**config.mk**
```make
export PLATFORM = ihp-sg13g2
export DESIGN_NAME = hex_entry
export DESIGN_NICKNAME = d
export VERILOG_FILES = /design/src/rtl/hex_entry_pkg.sv /design/src/rtl/hex_entry_key_debounce.sv /design/src/rtl/hex_entry.sv
export SDC_FILE = /design/constraint.sdc
export NUM_CORES = 1
export LEC_CHECK = 0
export BUFFER_PORTS_ARGS = -buffer_cell sg13g2_buf_2
export CAP_MARGIN = 25
export CORE_MARGIN = 20
export CORE_UTILIZATION = 29
export CTS_BUF_LIST = sg13g2_buf_8
export DETAILED_ROUTE_END_ITERATION = 7
export PLACE_DENSITY_LB_ADDON = 0.2
export SETUP_SLACK_MARGIN = 0.02
export SKIP_CTS_REPAIR_TIMING = 1
export SYNTH_ARGS = -nofsm -noshare
export SYNTH_HDL_FRONTEND = slang
export SYNTH_HIERARCHICAL = 1
export SYNTH_SLANG_ARGS = --single-unit
```
**constraint.sdc**
```tcl
create_clock -name clock -period 1.8 [get_ports clock]
set_input_delay 0.36 -clock clock [delete_from_list [all_inputs] [get_ports clock]]
set_output_delay 0.36 -clock clock [all_outputs]
set_load 0.005 [all_outputs]
```
**src/rtl/hex_entry_pkg.sv**
```systemverilog
`default_nettype none
// ============================================================================
// Module      : hex_entry_pkg
// Description : Shared FSM state encoding and constants for the hex entry block.
// Revision    : 1.0 - initial release
// ============================================================================
package hex_entry_pkg;

    typedef enum logic [1:0] {
        ST_EMPTY = 2'd0,
        ST_ENTRY = 2'd1,
        ST_FULL  = 2'd2
    } state_e;

    localparam logic [2:0]  DIGITS_FULL      = 3'd4;
    localparam logic [19:0] DEBOUNCE_DEFAULT = 20'd500000;

endpackage
`default_nettype wire

```
**src/rtl/hex_entry_key_debounce.sv**
```systemverilog
`default_nettype none
// ============================================================================
// Module      : key_debounce
// Description : 2-flop synchronizer, debounce counter and press (fall) pulse
//               for one raw active-low pushbutton.
// Revision    : 1.0 - initial release
// ============================================================================
module key_debounce
    import hex_entry_pkg::*;
#(
    parameter logic [19:0] DEBOUNCE_CYCLES = DEBOUNCE_DEFAULT
) (
    input  logic clock,
    input  logic resetn,
    input  logic key_n,
    output logic press
);

    logic [1:0]  sync_q, sync_d;
    logic        deb_q, deb_d;
    logic [19:0] cnt_q, cnt_d;

    always_comb begin
        sync_d = {sync_q[0], key_n};
        deb_d  = deb_q;
        cnt_d  = 20'd0;
        press  = 1'b0;
        // Count only while the synchronized level disagrees; any agreement restarts.
        if (sync_q[1] != deb_q) begin
            if (cnt_q == DEBOUNCE_CYCLES - 20'd1) begin
                deb_d = sync_q[1];
                press = deb_q;
            end else begin
                cnt_d = cnt_q + 20'd1;
            end
        end
    end

    always_ff @(posedge clock or negedge resetn) begin
        if (!resetn) begin
            sync_q <= 2'b11;
            deb_q  <= 1'b1;
            cnt_q  <= 20'd0;
        end else begin
            sync_q <= sync_d;
            deb_q  <= deb_d;
            cnt_q  <= cnt_d;
        end
    end

endmodule
`default_nettype wire

```
**src/rtl/hex_entry.sv**
```systemverilog
`default_nettype none
// ============================================================================
// Module      : hex_entry
// Description : Four-digit hex entry register driven by debounced enter/clear
//               pushbuttons, with a valid/ack handshake for completed values.
// Revision    : 1.0 - initial release
// ============================================================================
module hex_entry
    import hex_entry_pkg::*;
#(
    parameter logic [19:0] DEBOUNCE_CYCLES = DEBOUNCE_DEFAULT
) (
    input  logic        clock,
    input  logic        resetn,
    input  logic        key_enter_n,
    input  logic        key_clear_n,
    input  logic [3:0]  sw_digit,
    input  logic        value_ack,
    output logic [15:0] value,
    output logic        value_valid,
    output logic [2:0]  digit_count
);

    logic enter_evt;
    logic clear_evt;

    key_debounce #(.DEBOUNCE_CYCLES(DEBOUNCE_CYCLES)) u_enter_deb (
        .clock  (clock),
        .resetn (resetn),
        .key_n  (key_enter_n),
        .press  (enter_evt)
    );

    key_debounce #(.DEBOUNCE_CYCLES(DEBOUNCE_CYCLES)) u_clear_deb (
        .clock  (clock),
        .resetn (resetn),
        .key_n  (key_clear_n),
        .press  (clear_evt)
    );

    state_e      state_q, state_d;
    logic [15:0] value_q, value_d;
    logic [2:0]  count_q, count_d;
    logic        valid_q, valid_d;

    always_comb begin
        state_d = state_q;
        value_d = value_q;
        count_d = count_q;
        valid_d = valid_q;
        // Priority: clear, then acknowledge, then enter.
        if (clear_evt || (value_ack && state_q == ST_FULL)) begin
            state_d = ST_EMPTY;
            value_d = 16'h0000;
            count_d = 3'd0;
            valid_d = 1'b0;
        end else if (enter_evt && state_q != ST_FULL) begin
            value_d = {value_q[11:0], sw_digit};
            count_d = count_q + 3'd1;
            if (count_d == DIGITS_FULL) begin
                state_d = ST_FULL;
                valid_d = 1'b1;
            end else begin
                state_d = ST_ENTRY;
            end
        end
    end

    always_ff @(posedge clock or negedge resetn) begin
        if (!resetn) begin
            state_q <= ST_EMPTY;
            value_q <= 16'h0000;
            count_q <= 3'd0;
            valid_q <= 1'b0;
        end else begin
            state_q <= state_d;
            value_q <= value_d;
            count_q <= count_d;
            valid_q <= valid_d;
        end
    end

    assign value       = value_q;
    assign value_valid = valid_q;
    assign digit_count = count_q;

endmodule
`default_nettype wire

```
==> flow_metrics.env, run 1 <==
export IMPL_run_status="finished, violations left"
export IMPL_violations="max-fanout violations"
export IMPL_hpwl_um=7590
export IMPL_fill_cells=1293
export IMPL_first_global_vias=2796
export IMPL_yosys_area_top_type="dfrbpq_1"
export IMPL_powerDensity_mw_per_mm2=483
export IMPL_final_antenna_net_count=0
export IMPL_cts_tree="done"
export IMPL_grt_pass1_wl_um=17400
export IMPL_antenna_found_initial=0
export IMPL_fin_worst_skew_ns=0.00659
export IMPL_die_area_mm2=0.0338
export IMPL_clk_pin_slew_ns=0.03
export IMPL_cap_violations=0
export IMPL_grt_overflow=0
export IMPL_syn_area_mm2=0.00601
export IMPL_area_growth_syn_to_layout_pct=12.5
export IMPL_rows=37
export IMPL_fin_util=0.337
export IMPL_timing_fmax_ghz=0.658
export IMPL_critical_path_class="reg2reg"
export IMPL_synth_top_cell_area_share=0.554
export IMPL_num_vias=2609
export IMPL_yosysWarnings=5
export IMPL_cts_buffers=17
export IMPL_dr_pass1_iters=4
export IMPL_synth_top_flop_cell="dfrbpq_1"
export IMPL_placed_cell_area_mm2=0.00629
export IMPL_io_pin_count=29
export IMPL_die_w_um=184
export IMPL_gp_congestion=0.458
export IMPL_drive_gt1_frac=0.129
export IMPL_ys_seq_area_frac=0.554
export IMPL_grt_start_max_net_pins=17
export IMPL_ys_seq_elements=68
export IMPL_final_common_cell="dfrbpq_1"
export IMPL_cp_max_fo=6
export IMPL_syn_inst=331
export IMPL_worstPathArrival_ns=1.62
export IMPL_cp_required_ns=1.90
export IMPL_routedWlPerCell_um=25.9
export IMPL_hold_viol_final=0
export IMPL_vdd_drop_max_v=0.00295
export IMPL_cp_start_kind="register"
export IMPL_gr_usage_all_layers=0.0440
export IMPL_start_util=0.299
export IMPL_avgSynthCellArea_um2=18.2
export IMPL_finalHoldWorstSlack_ns=0.192
export IMPL_top_layer="Metal4"
export IMPL_power_leakage_nw=861
export IMPL_first_iter_violations=88
export IMPL_metal3WireLength_um=4560
export IMPL_final_area_mm2=0.00676
export IMPL_core_area_mm2=0.0201
export IMPL_mostFrequentLayoutCells="dfrbpq_1, o21ai_1, nand3_1, buf_2, buf_1"
export IMPL_wl_metal2_um=5710
export IMPL_drc=0
export IMPL_dr_wl_metal4_um=143
export IMPL_hold_path_class="reg2reg"
export IMPL_taps=0
export IMPL_worst_pin_slew_ns=0.342
export IMPL_cts_sinks=68
export IMPL_numPortBuffers=28
export IMPL_setup_violations_final=0
export IMPL_fin_nets=402
export IMPL_dieHeight_um=184
export IMPL_clk_latency_ns=0.22
export IMPL_endpoint_kind="register"
export IMPL_drv_fanout=1
export IMPL_fin_crit_sh=0.844
export IMPL_vias_per_cell=6.47
export IMPL_cts_max_level=4
export IMPL_rsz0062_at_grt="false"
export IMPL_synth_nets=340
export IMPL_clockRootBuffer="buf_8"
export IMPL_finalMaxSlewViolations=0
export IMPL_yosys_cell_types_count=30
export IMPL_num_antenna_cells=0
export IMPL_period_minus_slack_ns=1.52
export IMPL_setup_tns_final_ns=0
export IMPL_drt_total_wl_um=10400
export IMPL_clockBufferDepth=2
export IMPL_synth_area_leaders="dfrbpq_1, o21ai_1, nand3_1, a21oi_1, or3_1"
export IMPL_relSlewSlack=0.864
## synth_stat cells (10+ instances only)
library cell / count
xnor2_1: 12
inv_1: 17
or3_1: 14
xor2_1: 10
a221oi_1: 10
nor2_1: 22
dfrbpq_1: 68
a21oi_1: 27
nand3_1: 30
nand4_1: 12
nand2_1: 10
o21ai_1: 37
## state kept, by name, indices dropped and copies added (netlist names), 2 cells and up
| register | cells |
|---|---|
| state_q | 2 |
| digit_count | 3 |
| u_enter_deb/sync_q | 2 |
| u_clear_deb/sync_q | 2 |
| u_clear_deb/cnt_q | 20 |
| u_enter_deb/cnt_q | 20 |
| value | 16 |
## layout make-up
cell class	instances	area, um^2	area share
Clock inverter	12	65.3	0.00966
Inverter	18	99.8	0.0148
Sequential cell	68	3330	0.493
Timing Repair Buffer	60	490	0.0724
Clock buffer	17	401	0.0593
Multi-Input combinational cell	228	2380	0.351
## routing by layer
metal,track usage,up-vias
Metal4,0,0
Metal3,0.0721,27
Metal2,0.108,1203
Metal5,0,-
Metal1,-,1379
## stage by stage
stage,instances,worst slack [ns],power [mW]
global route,403,0.125,3.36
finish,403,0.280,3.26
CTS,403,0.187,3.29
detailed placement,374,0.212,2.14
global placement,374,0.282,2.14
floorplan,331,0.276,2.10
## cell families (layout without fill, tap and decap cells)
logic type / after synthesis / count (layout) / synth area share
AOI/OAI and AO/OA: 74 / 74 / 0.121
xor gates and xnor gates: 22 / 22 / 0.0531
DFF: 68 / 68 / 0.554
muxes: 2 / 2 / 0.00604
buffers and inverters: 35 / 107 / 0.0513
and+or+nand+nor: 130 / 130 / 0.215
## where the power goes
part,internal [mW],total [mW],switching (mW)
Sequential,2.06,2.07,0.00933
Combinational,0.0174,0.0521,0.0347
Clock,0.706,1.14,0.437
Total,2.78,3.26,0.481
## worst paths after layout
check                      slack (ns)               endpoint  cells past startpoint                   from
setup / recovery                 0.28         digit_count[2]                      8   u_enter_deb/cnt_q[0]
hold / removal                   0.19  u_clear_deb/sync_q[1]                      0  u_clear_deb/sync_q[0]
setup reg to reg                 0.28         digit_count[2]                      8   u_enter_deb/cnt_q[0]
hold reg to reg                  0.19  u_clear_deb/sync_q[1]                      0  u_clear_deb/sync_q[0]
max in group asynchronous        0.91   u_enter_deb/cnt_q[4]                      3                 resetn
min in group asynchronous        0.38               value[1]                      1                 resetn
## worst max-delay path, stage by stage, from the launching register on
cell and delay, ns:
dfrbpq_1 0.23, nand4_1 0.21, nor2_1 0.13, and4_1 0.17, nor2b_2 0.17, buf_1 0.14
nand2_1 0.09, o21ai_1 0.10, and4_1 0.16
No activity file was read; power rests on OpenSTA's default activity.
==> run 2, diff against run 1 <==
- ABC_AREA: not set -> 1
- clock period: 1.8 -> 1.4 ns (I/O delays scaled with it)
==> flow_metrics.env, run 2 <==
export IMPL_die_w_um=179
export IMPL_numPortBuffers=28
export IMPL_gp_congestion=0.513
export IMPL_rows=36
export IMPL_grt_start_max_net_pins=17
export IMPL_worst_pin_slew_ns=0.214
export IMPL_path_cells="nand3_1 > nor3_2 > nand4_1 > nor3_2 > nand4_1 > nor3_2 > nand2_2 > nor2b_2 > nand3_1 > nor2b_1"
export IMPL_yosysWarnings=5
export IMPL_slowest_stage="dfrbpq_2"
export IMPL_area_growth_syn_to_layout_pct=26.6
export IMPL_violations="max-fanout violations, negative setup slack"
export IMPL_clk_latency_ns=0.23
export IMPL_drc=0
export IMPL_yosys_area_top_type="dfrbpq_1"
export IMPL_fin_worst_skew_ns=0.00941
export IMPL_netlist_top_cells_count="dfrbpq_1, nand2_1, inv_1, nor2_1, nor3_1"
export IMPL_fin_nets=476
export IMPL_first_global_vias=2722
export IMPL_cp_required_ns=1.52
export IMPL_clk_pin_slew_ns=0.03
export IMPL_path_delay_family="simple AND/OR/NAND/NOR gates"
export IMPL_relSlewSlack=0.915
export IMPL_worstPathArrival_ns=1.58
export IMPL_dieHeight_um=179
export IMPL_fill_cells=1221
export IMPL_syn_area_mm2=0.00559
export IMPL_drive_gt1_frac=0.217
export IMPL_dpl_worst_slack_ns=-0.159
export IMPL_r2r_start="u_clear_deb/cnt_q[0]"
export IMPL_ys_seq_elements=68
export IMPL_vdd_drop_max_v=0.00368
export IMPL_avgSynthCellArea_um2=16.4
export IMPL_cts_sinks=68
export IMPL_yosysMostFrequentCell="dfrbpq_1"
export IMPL_synth_top_cell_area_share=0.596
export IMPL_antenna_found_initial=0
export IMPL_num_antenna_cells=0
export IMPL_mostFrequentLayoutCells="buf_1, dfrbpq_1, inv_1"
export IMPL_vias_per_cell=5.22
export IMPL_period_minus_slack_ns=1.46
export IMPL_syn_inst=341
export IMPL_hold_viol_final=0
export IMPL_cts_tree="done"
export IMPL_hpwl_um=7000
export IMPL_slowest_delay_ns=0.19
export IMPL_synth_area_leaders="dfrbpq_1, nand2_1, nor2_1, nor3_1, inv_1"
export IMPL_grt_pass1_wl_um=15500
export IMPL_endpoint_kind="register"
export IMPL_powerDensity_mw_per_mm2=617
export IMPL_setup_violations_final=14
export IMPL_die_area_mm2=0.0320
export IMPL_gr_usage_all_layers=0.0432
export IMPL_cp_max_fo=4
export IMPL_fin_crit_sh=1.04
export IMPL_finalMaxSlewViolations=0
export IMPL_taps=0
export IMPL_cts_max_level=4
export IMPL_layout_setup_ws_ns=-0.0608
export IMPL_cp_num_buf_inv=0
export IMPL_routedWlPerCell_um=19.6
export IMPL_hold_path_class="in2reg"
export IMPL_dp_cells=438
export IMPL_final_cells=480
export IMPL_cap_violations=0
export IMPL_final_common_cell="buf_1"
export IMPL_first_iter_violations=52
export IMPL_critPathMostFrequentCell="nor3_2"
export IMPL_synth_nets=350
export IMPL_io_pin_count=29
export IMPL_grt_overflow=0
export IMPL_cts_buffers=17
export IMPL_min_from="key_enter_n"
export IMPL_timing_fmax_ghz=0.685
export IMPL_final_antenna_net_count=0
export IMPL_dr_pass1_iters=4
export IMPL_rsz0062_at_grt="true"
export IMPL_yosys_cell_types_count=22
export IMPL_ys_seq_area_frac=0.596
export IMPL_drt_total_wl_um=9410
export IMPL_start_util=0.297
export IMPL_critPathLaunch="u_clear_deb/cnt_q[0]"
export IMPL_drv_fanout=1
export IMPL_clockRootBuffer="buf_8"
export IMPL_rrSetupSlack_ns=-0.06
export IMPL_cp_start_kind="register"
export IMPL_core_area_mm2=0.0188
export IMPL_num_vias=2505
export IMPL_critical_path_class="reg2reg"
export IMPL_power_leakage_nw=762
export IMPL_clockBufferDepth=2
export IMPL_run_status="finished, violations left"
export IMPL_synth_top_flop_cell="dfrbpq_1"
export IMPL_fin_util=0.376
## run 2: changes by cell type in the layout (fill, tap and decap cells not counted), moves of 12 or more
cell and delta:
inv_1 +30, buf_1 +42, xnor2_1 -12, nand2_2 +13, or3_1 -14, nor3_1 +29
nand2_1 +40, nor2_1 +22, nand3_1 -22, o21ai_1 -32
## run 2: layer usage
layer,GRT usage,wire length (um),up-vias
Metal1,-,-,1430
Metal2,0.0982,4980,1069
Metal3,0.0768,4390,6
Metal4,0,40,0
Metal5,0,0,-
## run 2: cell families after synthesis
kind of cell,synth area share
AND/OR/NAND/NOR,0.292
AO/OA/AOI/OAI,0.0432
XOR/XNOR,0.00519
flip-flops,0.596
buffers and inverters,0.0640
## run 2: final cells by class
cell class | count | area, um^2 | area share
clock buffers | 17 | 401 | 0.0567
inverters | 49 | 283 | 0.0400
flip-flops and latches | 68 | 3340 | 0.472
clock inverters | 15 | 81.6 | 0.0115
repair buffers | 113 | 963 | 0.136
multi-input cells | 218 | 2000 | 0.283
## run 2: report_power, final
part	internal (mW)	switching (mW)	total, mW
registers	2.71	0.0279	2.74
clock network	0.914	0.557	1.47
logic	0.0722	0.0846	0.157
## run 2: stage by stage
step | total power [mW] | hold slack (ns) | setup TNS, ns | cell area [um^2]
after floorplan | 2.81 | 0.184 | -0.711 | 5590
after global placement | 2.91 | 0.186 | -2.02 | 6380
after detailed placement | 2.91 | 0.186 | -3.35 | 6380
after CTS | 4.42 | 0.143 | -3.75 | 6860
after global routing | 4.52 | 0.132 | -5.50 | 7070
final | 4.36 | 0.163 | -0.371 | 7070
## run 2: worst paths after layout
kind	to	cells past startpoint
worst min register to register	u_enter_deb/sync_q[1]	0
min in group asynchronous	value[7]	1
max in group asynchronous	u_clear_deb/cnt_q[10]	3
worst max register to register	u_clear_deb/cnt_q[19]	10
worst max-delay path	u_clear_deb/cnt_q[19]	10
worst min-delay path	u_enter_deb/sync_q[0]	2
==> run 3, diff against run 2 <==
- ABC_AREA: 1 -> not set
==> flow_metrics.env, run 3 (synthesis gave the netlist of run 1 again) <==
export IMPL_cp_start_kind="register"
export IMPL_period_minus_slack_ns=1.31
export IMPL_area_growth_syn_to_layout_pct=21.1
export IMPL_fill_cells=1294
export IMPL_critical_path_class="reg2reg"
export IMPL_io_pin_count=29
export IMPL_r2r_start="u_enter_deb/cnt_q[0]"
export IMPL_endpoint_kind="register"
export IMPL_cts_sinks=68
export IMPL_antenna_found_initial=0
export IMPL_final_common_cell="dfrbpq_1"
export IMPL_fin_crit_sh=0.938
export IMPL_layout_setup_ws_ns=0.0865
export IMPL_fin_worst_skew_ns=0.00777
export IMPL_drt_total_wl_um=10400
export IMPL_rrSetupSlack_ns=0.09
export IMPL_grt_overflow=0
export IMPL_worstPathArrival_ns=1.42
export IMPL_taps=0
export IMPL_cts_max_level=4
export IMPL_hold_path_class="in2reg"
export IMPL_critPathLaunch="u_enter_deb/cnt_q[0]"
export IMPL_vias_per_cell=6.08
export IMPL_worst_pin_slew_ns=0.420
export IMPL_run_status="finished, violations left"
export IMPL_clk_pin_slew_ns=0.03
export IMPL_setup_violations_final=0
export IMPL_rsz0062_at_grt="true"
export IMPL_cts_tree="done"
export IMPL_dieHeight_um=184
export IMPL_drv_fanout=1
export IMPL_cp_max_fo=4
export IMPL_min_from="key_enter_n"
export IMPL_power_leakage_nw=832
export IMPL_gr_usage_all_layers=0.0429
export IMPL_dpl_worst_slack_ns=-0.00656
export IMPL_finalHoldWorstSlack_ns=0.158
export IMPL_core_area_mm2=0.0201
export IMPL_routedWlPerCell_um=23.5
export IMPL_worstReg2RegEnd="state_q[0]"
export IMPL_wl_metal2_um=5840
export IMPL_setup_tns_final_ns=0
export IMPL_hold_viol_final=0
export IMPL_dr_pass1_iters=4
export IMPL_cap_violations=0
export IMPL_r2r_cells=7
export IMPL_mostFrequentLayoutCells="dfrbpq_1, buf_1, o21ai_1"
export IMPL_start_util=0.299
export IMPL_cts_buffers=17
export IMPL_drive_gt1_frac=0.160
export IMPL_rows=37
export IMPL_hpwl_um=7600
export IMPL_cp_required_ns=1.51
export IMPL_first_global_vias=2776
export IMPL_drc=0
export IMPL_finalMaxSlewViolations=0
export IMPL_vdd_drop_max_v=0.00977
export IMPL_final_antenna_net_count=0
export IMPL_num_vias=2701
export IMPL_fin_nets=440
export IMPL_relSlewSlack=0.833
export IMPL_critPathCapture="state_q[0]"
export IMPL_clockBufferDepth=2
export IMPL_violations="max-fanout violations"
export IMPL_powerDensity_mw_per_mm2=580
export IMPL_die_area_mm2=0.0338
export IMPL_metal3WireLength_um=4490
export IMPL_timing_fmax_ghz=0.761
export IMPL_hold_path_cell_count=2
export IMPL_gp_congestion=0.473
export IMPL_dr_wl_metal4_um=109
export IMPL_first_iter_violations=97
export IMPL_die_w_um=184
export IMPL_numPortBuffers=28
export IMPL_grt_pass1_wl_um=16700
export IMPL_clk_latency_ns=0.23
export IMPL_grt_start_max_net_pins=17
export IMPL_clockRootBuffer="buf_8"
export IMPL_num_antenna_cells=0
-- run 3: changes by cell type in the layout (fill, tap and decap cells not counted), sizes merged, moves of 15 or more --
cell	delta
buf	-15
inv	-31
nand2	-53
nand3	+22
nor2	-26
nor3	-37
o21ai	+32
or3	+16
-- run 3: how the worst min path moves through the flow --
| stage | to | slack [ns] |
|---|---|---|
| 2_1_floorplan | u_clear_deb/sync_q[1] | 0.18 |
| 3_3_place_gp | u_clear_deb/sync_q[1] | 0.18 |
| 3_5_place_dp | u_clear_deb/sync_q[1] | 0.18 |
| 4_1_cts | u_enter_deb/sync_q[0] | 0.15 |
| 5_1_grt | u_enter_deb/sync_q[0] | 0.13 |
| 6_report | u_enter_deb/sync_q[0] | 0.16 |
-- run 3: report_power, final --
part / switching (mW) / internal [mW]
Sequential: 0.00550 / 2.65
Clock: 0.567 / 0.914
Combinational: 0.0547 / 0.0288
Total: 0.627 / 3.59
-- run 3: metrics by stage --
stage               utilization  total power, mW  instances  cell area [um^2]
global placement          0.327             2.76        400              6560
finish                    0.363             4.22        444              7280
detailed placement        0.327             2.76        400              6560
global route              0.363             4.35        444              7280
CTS                       0.351             4.27        432              7040
floorplan                     -             2.70        331              6030
-- run 3: worst max-delay path: stages, from the launching register on --
cell	delay, ns
dfrbpq_2	0.18
nand4_1	0.14
nor2_1	0.11
and4_1	0.18
nor2b_2	0.16
and2_2	0.14
nand4_1	0.17
and4_1	0.13
-- run 3: layer usage --
| layer | vias to the layer above | global-route usage | share of wire |
|---|---|---|---|
| Metal1 | 1467 | - | - |
| Metal2 | 1196 | 0.106 | 0.56 |
| Metal3 | 38 | 0.0695 | 0.43 |
| Metal4 | 0 | 0 | 0.010 |
| Metal5 | - | 0 | 0 |
-- run 3: cell type report --
cell class,count,area [um^2],area share
clock inverter,15,81.6,0.0112
multi-input combinational,228,2390,0.328
inverter,18,111,0.0152
sequential,68,3340,0.458
timing repair buffer,98,960,0.132
clock buffer,17,401,0.0551
